## config.mk

```make
export PLATFORM = ihp-sg13g2
export DESIGN_NAME = rs_mul
export DESIGN_NICKNAME = d
export VERILOG_FILES = /design/src/rtl/rs_mul.sv
export SDC_FILE = /design/constraint.sdc
export NUM_CORES = 1
export LEC_CHECK = 0
export ABC_AREA = 1
export CAP_MARGIN = 25
export CORE_ASPECT_RATIO = 0.75
export CORE_MARGIN = 22
export CORE_UTILIZATION = 45
export CTS_CLUSTER_SIZE = 5
export DETAILED_ROUTE_END_ITERATION = 16
export DONT_BUFFER_PORTS = 1
export PLACE_DENSITY = 0.69
export SLEW_MARGIN = 0
export SYNTH_ARGS = -nofsm -noshare
export SYNTH_HDL_FRONTEND = slang
export SYNTH_SLANG_ARGS = --single-unit
export TNS_END_PERCENT = 20
```

## constraint.sdc

```tcl
create_clock -name clk -period 2.3 [get_ports clk]
set_input_delay 0.115 -clock clk [delete_from_list [all_inputs] [get_ports clk]]
set_output_delay 0.115 -clock clk [all_outputs]
set_load 0.1 [all_outputs]
```

## src/rtl/rs_mul.sv

```systemverilog
// -----------------------------------------------------------------------------
// rs_mul -- reservation station in front of the integer multiplier.
//
// Holds up to ENTRY_NUM multiply operations that wait for their source operands.
// Operands that are not ready at dispatch capture their value from the common
// data bus (CDB) when the producer tag is broadcast. Each cycle the
// lowest-indexed entry with both operands ready is offered to the multiplier.
//
// Optional feature (macro RS_MUL_DP_BYPASS_EN):
//   When defined, a dispatch whose operands are both ready (including a
//   same-cycle CDB capture) is issued straight to the multiplier in the
//   dispatch cycle without allocating an entry. This happens only when no
//   stored entry is ready and the multiplier accepts issue. Without the macro,
//   every accepted dispatch allocates an entry.
//
// Ports:
//   clk, rst_n            clock (rising edge), asynchronous active-low reset
//   i_dp_*                dispatch request, controls, operands, tags, ROB tag
//   o_dp_ready            at least one free entry (registered state only)
//   i_cdb_vld/tag/data    result broadcast used to wake waiting operands
//   i_kill                flush: drop every entry and any same-cycle dispatch
//   i_ex_accessable       multiplier can take an issue this cycle
//   o_is_vld, o_*         issue strobe and payload (payload zero when idle)
//   o_empty               no valid entries
// -----------------------------------------------------------------------------
module rs_mul #(
    parameter int ENTRY_NUM = 4,
    parameter int TAG_WIDTH = 6
) (
    input  logic                 clk,
    input  logic                 rst_n,
    // dispatch
    input  logic                 i_dp_vld,
    output logic                 o_dp_ready,
    input  logic                 i_dp_signed1,
    input  logic                 i_dp_signed2,
    input  logic                 i_dp_sel_high,
    input  logic [31:0]          i_dp_src1,
    input  logic [31:0]          i_dp_src2,
    input  logic                 i_dp_src1_rdy,
    input  logic                 i_dp_src2_rdy,
    input  logic [TAG_WIDTH-1:0] i_dp_src1_tag,
    input  logic [TAG_WIDTH-1:0] i_dp_src2_tag,
    input  logic [TAG_WIDTH-1:0] i_dp_rob_tag,
    // result broadcast
    input  logic                 i_cdb_vld,
    input  logic [TAG_WIDTH-1:0] i_cdb_tag,
    input  logic [31:0]          i_cdb_data,
    // control
    input  logic                 i_kill,
    input  logic                 i_ex_accessable,
    // issue
    output logic                 o_is_vld,
    output logic                 o_signed1,
    output logic                 o_signed2,
    output logic                 o_sel_high,
    output logic [31:0]          o_src1,
    output logic [31:0]          o_src2,
    output logic [TAG_WIDTH-1:0] o_is_rob_tag,
    output logic                 o_empty
);

    localparam int DATA_W = 32;
    localparam int IDX_W  = (ENTRY_NUM > 1) ? $clog2(ENTRY_NUM) : 1;

    // control state (reset)
    logic [ENTRY_NUM-1:0] valid_q, valid_d;
    logic [ENTRY_NUM-1:0] rdy1_q, rdy1_d;
    logic [ENTRY_NUM-1:0] rdy2_q, rdy2_d;

    // payload state (no reset: only meaningful while the entry is valid)
    logic [ENTRY_NUM-1:0] sgn1_q, sgn1_d;
    logic [ENTRY_NUM-1:0] sgn2_q, sgn2_d;
    logic [ENTRY_NUM-1:0] selh_q, selh_d;
    logic signed [DATA_W-1:0] val1_q [ENTRY_NUM];
    logic signed [DATA_W-1:0] val1_d [ENTRY_NUM];
    logic signed [DATA_W-1:0] val2_q [ENTRY_NUM];
    logic signed [DATA_W-1:0] val2_d [ENTRY_NUM];
    logic [TAG_WIDTH-1:0] tag1_q [ENTRY_NUM];
    logic [TAG_WIDTH-1:0] tag1_d [ENTRY_NUM];
    logic [TAG_WIDTH-1:0] tag2_q [ENTRY_NUM];
    logic [TAG_WIDTH-1:0] tag2_d [ENTRY_NUM];
    logic [TAG_WIDTH-1:0] rob_q  [ENTRY_NUM];
    logic [TAG_WIDTH-1:0] rob_d  [ENTRY_NUM];

    // selection
    logic [ENTRY_NUM-1:0] ready_vec;
    logic                 any_ready;
    logic                 any_free;
    logic [IDX_W-1:0]     is_idx;
    logic [IDX_W-1:0]     free_idx;

    // dispatch operands after same-cycle CDB capture
    logic                     dp_rdy1, dp_rdy2;
    logic signed [DATA_W-1:0] dp_val1, dp_val2;
    logic                     dp_accept;
    logic                     bypass;
    logic                     alloc;
    logic                     issue_rs;

    // -------------------------------------------------------------------------
    // Entry selection: lowest-indexed ready entry and lowest-indexed free entry.
    // Scanning from the top down lets the lowest index win the last assignment.
    // -------------------------------------------------------------------------
    always_comb begin
        ready_vec = valid_q & rdy1_q & rdy2_q;
        any_ready = |ready_vec;
        any_free  = ~&valid_q;
        is_idx    = '0;
        free_idx  = '0;
        for (int i = ENTRY_NUM - 1; i >= 0; i--) begin
            if (ready_vec[i]) is_idx   = i[IDX_W-1:0];
            if (!valid_q[i])  free_idx = i[IDX_W-1:0];
        end
    end

    // -------------------------------------------------------------------------
    // Dispatch handling. A dispatched operand can be satisfied by the CDB in the
    // very cycle it is dispatched, otherwise it would miss its only broadcast.
    // -------------------------------------------------------------------------
    always_comb begin
        dp_rdy1 = i_dp_src1_rdy | (i_cdb_vld & (i_dp_src1_tag == i_cdb_tag));
        dp_rdy2 = i_dp_src2_rdy | (i_cdb_vld & (i_dp_src2_tag == i_cdb_tag));
        dp_val1 = i_dp_src1_rdy ? i_dp_src1 : i_cdb_data;
        dp_val2 = i_dp_src2_rdy ? i_dp_src2 : i_cdb_data;
    end

    assign dp_accept = i_dp_vld & any_free & ~i_kill;
    assign issue_rs  = i_ex_accessable & ~i_kill & any_ready;

`ifdef RS_MUL_DP_BYPASS_EN
    // Stored ready entries keep priority; the bypass only fills an idle slot.
    assign bypass = dp_accept & dp_rdy1 & dp_rdy2 & ~any_ready & i_ex_accessable;
`else
    assign bypass = 1'b0;
`endif

    assign alloc = dp_accept & ~bypass;

    // -------------------------------------------------------------------------
    // Next-state: CDB wakeup, issue release, allocation, flush.
    // -------------------------------------------------------------------------
    always_comb begin
        valid_d = valid_q;
        rdy1_d  = rdy1_q;
        rdy2_d  = rdy2_q;
        sgn1_d  = sgn1_q;
        sgn2_d  = sgn2_q;
        selh_d  = selh_q;
        val1_d  = val1_q;
        val2_d  = val2_q;
        tag1_d  = tag1_q;
        tag2_d  = tag2_q;
        rob_d   = rob_q;

        // Both operands of one entry may wake on the same broadcast.
        for (int i = 0; i < ENTRY_NUM; i++) begin
            if (valid_q[i] && !rdy1_q[i] && i_cdb_vld && (tag1_q[i] == i_cdb_tag)) begin
                rdy1_d[i] = 1'b1;
                val1_d[i] = i_cdb_data;
            end
            if (valid_q[i] && !rdy2_q[i] && i_cdb_vld && (tag2_q[i] == i_cdb_tag)) begin
                rdy2_d[i] = 1'b1;
                val2_d[i] = i_cdb_data;
            end
        end

        if (issue_rs) begin
            valid_d[is_idx] = 1'b0;
        end

        // The free slot comes from registered state, so it never collides
        // with the entry being issued this cycle.
        if (alloc) begin
            valid_d[free_idx] = 1'b1;
            rdy1_d[free_idx]  = dp_rdy1;
            rdy2_d[free_idx]  = dp_rdy2;
            val1_d[free_idx]  = dp_val1;
            val2_d[free_idx]  = dp_val2;
            tag1_d[free_idx]  = i_dp_src1_tag;
            tag2_d[free_idx]  = i_dp_src2_tag;
            sgn1_d[free_idx]  = i_dp_signed1;
            sgn2_d[free_idx]  = i_dp_signed2;
            selh_d[free_idx]  = i_dp_sel_high;
            rob_d[free_idx]   = i_dp_rob_tag;
        end

        if (i_kill) begin
            valid_d = '0;
        end
    end

    // -------------------------------------------------------------------------
    // Registers
    // -------------------------------------------------------------------------
    always_ff @(posedge clk or negedge rst_n) begin
        if (!rst_n) begin
            valid_q <= '0;
            rdy1_q  <= '0;
            rdy2_q  <= '0;
        end else begin
            valid_q <= valid_d;
            rdy1_q  <= rdy1_d;
            rdy2_q  <= rdy2_d;
        end
    end

    always_ff @(posedge clk) begin
        sgn1_q <= sgn1_d;
        sgn2_q <= sgn2_d;
        selh_q <= selh_d;
        val1_q <= val1_d;
        val2_q <= val2_d;
        tag1_q <= tag1_d;
        tag2_q <= tag2_d;
        rob_q  <= rob_d;
    end

    // -------------------------------------------------------------------------
    // Outputs. Payload is forced to zero whenever nothing is issued.
    // -------------------------------------------------------------------------
    always_comb begin
        o_is_vld     = issue_rs | bypass;
        o_signed1    = 1'b0;
        o_signed2    = 1'b0;
        o_sel_high   = 1'b0;
        o_src1       = '0;
        o_src2       = '0;
        o_is_rob_tag = '0;
        if (issue_rs) begin
            o_signed1    = sgn1_q[is_idx];
            o_signed2    = sgn2_q[is_idx];
            o_sel_high   = selh_q[is_idx];
            o_src1       = val1_q[is_idx];
            o_src2       = val2_q[is_idx];
            o_is_rob_tag = rob_q[is_idx];
        end else if (bypass) begin
            o_signed1    = i_dp_signed1;
            o_signed2    = i_dp_signed2;
            o_sel_high   = i_dp_sel_high;
            o_src1       = dp_val1;
            o_src2       = dp_val2;
            o_is_rob_tag = i_dp_rob_tag;
        end
    end

    assign o_dp_ready = any_free;
    assign o_empty    = ~|valid_q;

endmodule

```

==> results of run 1 <==
layout make-up:
| cell class | instances | area [um2] |
|---|---|---|
| fillers | 5085 | 40600 |
| diodes | 3 | 16.3 |
| flip-flops and latches | 352 | 17200 |
| tie cells | 340 | 2470 |
| clock buffers | 98 | 4420 |
| multi-input cells | 2072 | 17800 |
| inverters | 315 | 1740 |
| repair buffers | 446 | 5090 |
logic make-up after synthesis:
group	share of synthesized area
buffers and inverters	0.143
DFF	0.421
other	0.000177
and+or+nand+nor	0.316
AOI/OAI and AO/OA	0.101
xor gates and xnor gates	0.0184
metal layers:
layer   share of wire  GRT usage  vias to the layer above  routed length [um]
Metal5         0.0030          0                        -                 330
Metal4          0.043    0.00288                       29                4660
Metal1              -          -                    10600                   -
Metal3           0.48      0.207                      681               52700
Metal2           0.47      0.260                     9680               51000
synth_stat cells, drive strengths merged:
cell    instances  share of area
nor3            8         0.0021
o21ai         145          0.032
nand2         721           0.13
nor2b          19         0.0043
and2            1        0.00022
a21oi         289          0.069
inv           315          0.042
xnor2          42          0.015
nor4            1        0.00027
nor2          314          0.056
tiehi           1        0.00018
nand3         403          0.089
buf           292           0.10
xor2           10         0.0035
nand3b          1        0.00031
nand2b        110          0.029
dfrbpq        352           0.42
nand4           8         0.0021
flip-flops by register name, summed over array words and instances (netlist names):
name     flops
val1_q     128
val2_q     128
rob_q       24
tag1_q      24
tag2_q      24
rdy1_q       4
rdy2_q       4
selh_q       4
sgn1_q       4
sgn2_q       4
valid_q      4
worst register-to-register path: stages (launching register included):
cell	delay (ns)
dfrbpq_1	0.22
buf_1	0.17
nor2b_1	0.18
a21oi_2	0.06
nand2_1	0.13
buf_1	0.21
buf_1	0.21
buf_1	0.22
buf_1	0.21
nand2_1	0.10
o21ai_1	0.06
power by group through the flow:
stage / Combinational (mW) / Clock [mW] / Sequential [mW]
2_1_floorplan: 1.38 / 0 / 9.69
6_report: 1.74 / 8.60 / 9.76
3_3_place_gp: 1.53 / 0 / 9.79
5_1_grt: 1.96 / 8.86 / 9.81
4_1_cts: 1.71 / 8.60 / 9.75
3_5_place_dp: 1.56 / 0 / 9.80
worst max-delay path by stage:
stage	from	endpoint
2_1_floorplan	valid_q[0]	o_src2[6]
3_3_place_gp	valid_q[0]	o_src2[6]
3_5_place_dp	valid_q[0]	o_src2[6]
4_1_cts	valid_q[2]	o_src2[11]
5_1_grt	valid_q[0]	o_src2[6]
6_report	valid_q[0]	o_src2[6]
timing repair:
| item | CTS | global route |
|---|---|---|
| hold buffers | 59 | 0 |
| gates resized for setup | 1 | 8 |
| endpoints found under the setup margin | 3 | 56 |
| hold endpoints to repair | 338 | 0 |
| cloned | 0 | 0 |
| setup buffers | 0 | 2 |
stage by stage:
stage	hold slack (ns)	cell area (um2)	TNS [ns]	util	std cells
after global placement	0.175	43400	0	0.485	3462
after CTS	0.00314	48800	0	0.545	3619
after detailed placement	0.174	43400	0	0.485	3462
after floorplan	0.212	43400	0	-	3371
after global routing	0.0131	48800	-0.0659	0.546	3623
final	0.0456	48800	0	0.546	3626
==> flow_summary.yaml, run 1 <==
hold_path:
  hold_depth: 3
  min_path_type: "in -> reg"
  worstHoldStart: "i_dp_src2_rdy"
  min_to: "val2_q[123]"
timing:
  clock_skew_ns: 0.00774
  relSlewSlack: 0.766
  post-route-period-util: 0.939
  hold_viol: 0
  setup-violations-final: 0
  timing.fmax_mhz: 463
  drv_fanout: 1
  worst_pin_slew_ns: 0.587
  setup_slack_ns: 0.141
  report.final.slew_viol_count: 0
  min_period_ns: 2.16
  rsz0062_at_grt: "yes"
drt:
  vias_per_cell: 5.80
  drtPass1Iterations: 5
  vias: 21000
  drt_iter0_drc: 1581
  wl_per_cell_um: 30.0
  drt-total-wl_mm: 109
  drc: 0
  ant_nets: 0
pwr:
  fin_total_pwr_mw: 20.1
  intPower_mw: 16.3
  irDropWorstVdd_mv: 36.5
  p_per_area_nw_per_um2: 412
  p_sw_frac: 0.191
  combPwrFrac: 0.087
  p_leak_nw: 2860
  p_switching_mw: 3.84
  power_frac_seq: 0.486
  power_frac_clock: 0.428
critical_path:
  path_cells: "nand3_1 > nand2b_1 > buf_4 > buf_1 > buf_1 > buf_1 > nand3_1 > nand3_1 > a21oi_1 > buf_8"
  cpPeakStageDelay_ns: 0.22
  path_depth: 10
  start_kind: "flip-flop"
  timing.rr.start: "valid_q[0]"
  endpoint_kind: "output pin"
  reg2reg_to: "tag1_q[6]"
  rr_worst_depth: 10
  cpLargestDelayFamily: "buffers and inverters"
  crit_arrival_ns: 2.04
  crit_fanout: 8
  r2r_setup_slack_ns: 0.40
  timing.critical_path.buf_inv: 5
  crit_type: "reg -> out"
  cp_data_required_time_ns: 2.18
  cpMaxStageDelayCell: "dfrbpq_1"
cells_and_area:
  layout_common_cells: "nand2_1, nand3_1, dfrbpq_1"
  area_growth_pct: 19.2
  final_common_cell: "nand2_1"
  drive_above_1_share: 0.0966
  layout.nets: 3746
synth:
  ys_seq_elements: 352
  yosysSeqAreaShare: 0.421
  syn_avg_cell_area_um2: 13.5
  syn_inst: 3032
  syn_area_um2: 41000
  yosysUniqueCellTypes: 30
  synth-warning-count: 1
global_route:
  grt_pass1_wl_mm: 158
  grt_max_degree: 34
  grt_pass1_vias: 20600
  antenna_found_initial: 2
  grt.total_usage: 0.116
  gr-total-overflow: 0
placement:
  gp_congestion: 0.490
  io_buffers: 0
  place_ws_ns: 0.352
  place_hpwl_mm: 80.2
clock_tree:
  insertion_delay_ns: 0.33
  clk_pin_slew_ns: 0.02
  root_buffer: "buf_16"
  htreeDepth: 4
  cts.path.max_buffers: 3
  cts_made_buffers: 88
  cts_sinks: 352
  cts_tree: "built"
die:
  die_y_um: 305
  taps: 0
  initial_core_util: 0.458
  die_w_um: 392
  rows: 68
  boundaryPins: 207
  die-area_um2: 120000
  core_um2: 89400
flow_run:
  maxCapViolCount: 0
run_status:
  failed_checks: "max-fanout violations"
  outcome: "finished with violations"
Note: power is estimated with default switching activity, not from simulation.
==> run 2, diff against run 1 <==
CORE_UTILIZATION = 35   (was 45)
PLACE_DENSITY = 0.58   (was 0.69)
SLEW_MARGIN = default   (was 0)
==> run 2 against run 1 <==
  * The run still ends with max-fanout violations unresolved
  * Critical path type is now reg -> reg
  * Largest power group unchanged
  * Global-route usage decreased by 1.9 points
  * Core utilization shrank 12 points
  * Worst setup slack lost 0.046 ns
==> flow_summary.yaml, run 2 (same netlist as run 1, synthesis figures left out) <==
drt:
  metal3_length_mm: 53.4
  wl_metal2_mm: 55.5
  drtPass1Iterations: 5
  vias_per_cell: 5.65
  wl_metal4_mm: 3.67
  vias: 20700
  ant_nets: 0
  top_layer: "Metal5"
  drt-total-wl_mm: 113
  wl_per_cell_um: 30.7
  drt_iter0_drc: 1104
  drc: 0
timing:
  relSlewSlack: 0.708
  drv_fanout: 1
  min_period_ns: 2.20
  post-route-period-util: 0.958
  report.final.slew_viol_count: 0
  clock_skew_ns: 0.0299
  worst_pin_slew_ns: 0.732
  timing.fmax_mhz: 454
  setup-violations-final: 0
  hold_viol: 0
die:
  taps: 0
  die-area_um2: 149000
  die_y_um: 340
  die_w_um: 439
  initial_core_util: 0.352
  rows: 78
  boundaryPins: 207
  core_um2: 116000
placement:
  gp_congestion: 0.486
  placed_area_um2: 43400
  place_hpwl_mm: 83.7
  io_buffers: 0
cells_and_area:
  area_growth_pct: 20.8
  regArea_um2: 17200
  stdcell_area_um2: 49500
  multiInputGateArea_um2: 17900
  utilization: 0.425
  final_common_cell: "nand2_1"
  layout.nets: 3783
  drive_above_1_share: 0.0989
  fillers: 7362
  layout_common_cells: "nand2_1, nand3_1, dfrbpq_1"
  largestRegisters: "val1_q: 128 flops, val2_q: 128 flops"
pwr:
  p_per_area_nw_per_um2: 407
  irDropWorstVdd_mv: 15.9
  p_leak_nw: 4460
global_route:
  grt_pass1_wl_mm: 161
  grt_pass1_vias: 20600
  grt.total_usage: 0.0968
  antenna_found_initial: 5
  gr-total-overflow: 0
  grt_max_degree: 34
clock_tree:
  insertion_delay_ns: 0.35
  cts_sinks: 352
  root_buffer: "buf_16"
  htreeDepth: 4
  cts_made_buffers: 88
  cts.path.max_buffers: 3
  cts_tree: "built"
  clk_pin_slew_ns: 0.02
run_status:
  outcome: "finished with violations"
  failed_checks: "max-fanout violations"
hold_path:
  min_path_type: "in -> reg"
critical_path:
  endpoint_kind: "flip-flop"
  crit_arrival_ns: 2.44
  start_kind: "flip-flop"
  cp_data_required_time_ns: 2.53
  crit_fanout: 8
  crit_type: "reg -> reg"
flow_run:
  maxCapViolCount: 0
-- run 2: cell types whose count changed in the layout (fill, tap and decap cells not counted), sizes merged --
cell         previous run  this run
dlygate4sd3            59        95
antennanp               3         6
buf                   485       486
-- run 2: repair_timing --
item,CTS,global route
setup buffers,0,3
endpoints found under the hold margin,344,24
hold buffers,77,18
endpoints found under the setup margin,0,49
gates resized for setup,0,20
-- run 2: metrics by stage --
stage	instances	hold slack, ns	worst slack [ns]	power [mW]	TNS (ns)
4_1_cts	3637	0.0000372	0.0332	20.1	0
3_3_place_gp	3462	0.177	0.408	11.3	0
3_5_place_dp	3462	0.177	0.369	11.4	0
5_1_grt	3663	-0.0103	-0.0214	20.8	-0.110
2_1_floorplan	3371	0.212	0.552	11.1	0
6_report	3666	0.0316	0.0955	20.2	0
-- run 2: routing by layer --
layer / vias to the layer above / GRT usage
Metal5: - / 0
Metal4: 18 / 0.00173
Metal3: 508 / 0.169
Metal2: 9485 / 0.221
Metal1: 10700 / -
-- run 2: critical path: stages (launching register included) --
cell and delay (ns):
dfrbpq_1 0.22, buf_1 0.17, nor2b_1 0.19, a21oi_2 0.06
inv_1 0.04, nand2_1 0.11, buf_1 0.17, buf_1 0.18
buf_1 0.21, buf_1 0.20, nor2_1 0.08, a21oi_1 0.04
dlygate4sd3_1 0.40, nand2_1 0.03
-- run 2: power by group --
| part | internal, mW | switching, mW |
|---|---|---|
| Clock | 6.13 | 2.49 |
| Sequential | 9.44 | 0.299 |
| Combinational | 0.741 | 1.05 |
-- run 2: final timing paths --
path                       cells past startpoint          to          start  slack [ns]
setup / recovery                              13  val2_q[12]     valid_q[0]         0.1
min in group asynchronous                      2  valid_q[1]          rst_n        0.49
max in group asynchronous                      2   rdy2_q[0]          rst_n        1.68
hold / removal                                 4  val2_q[67]  i_cdb_data[3]        0.03
setup reg to reg                              13  val2_q[12]     valid_q[0]         0.1
hold reg to reg                                2  val2_q[19]     val2_q[19]        0.29
-- run 2: layout make-up --
cell class | count | area share
diodes | 6 | 0.000660
clock buffers | 98 | 0.0894
inverters | 315 | 0.0351
multi-input cells | 2072 | 0.361
flip-flops and latches | 352 | 0.348
tie cells | 340 | 0.0499
repair buffers | 483 | 0.115
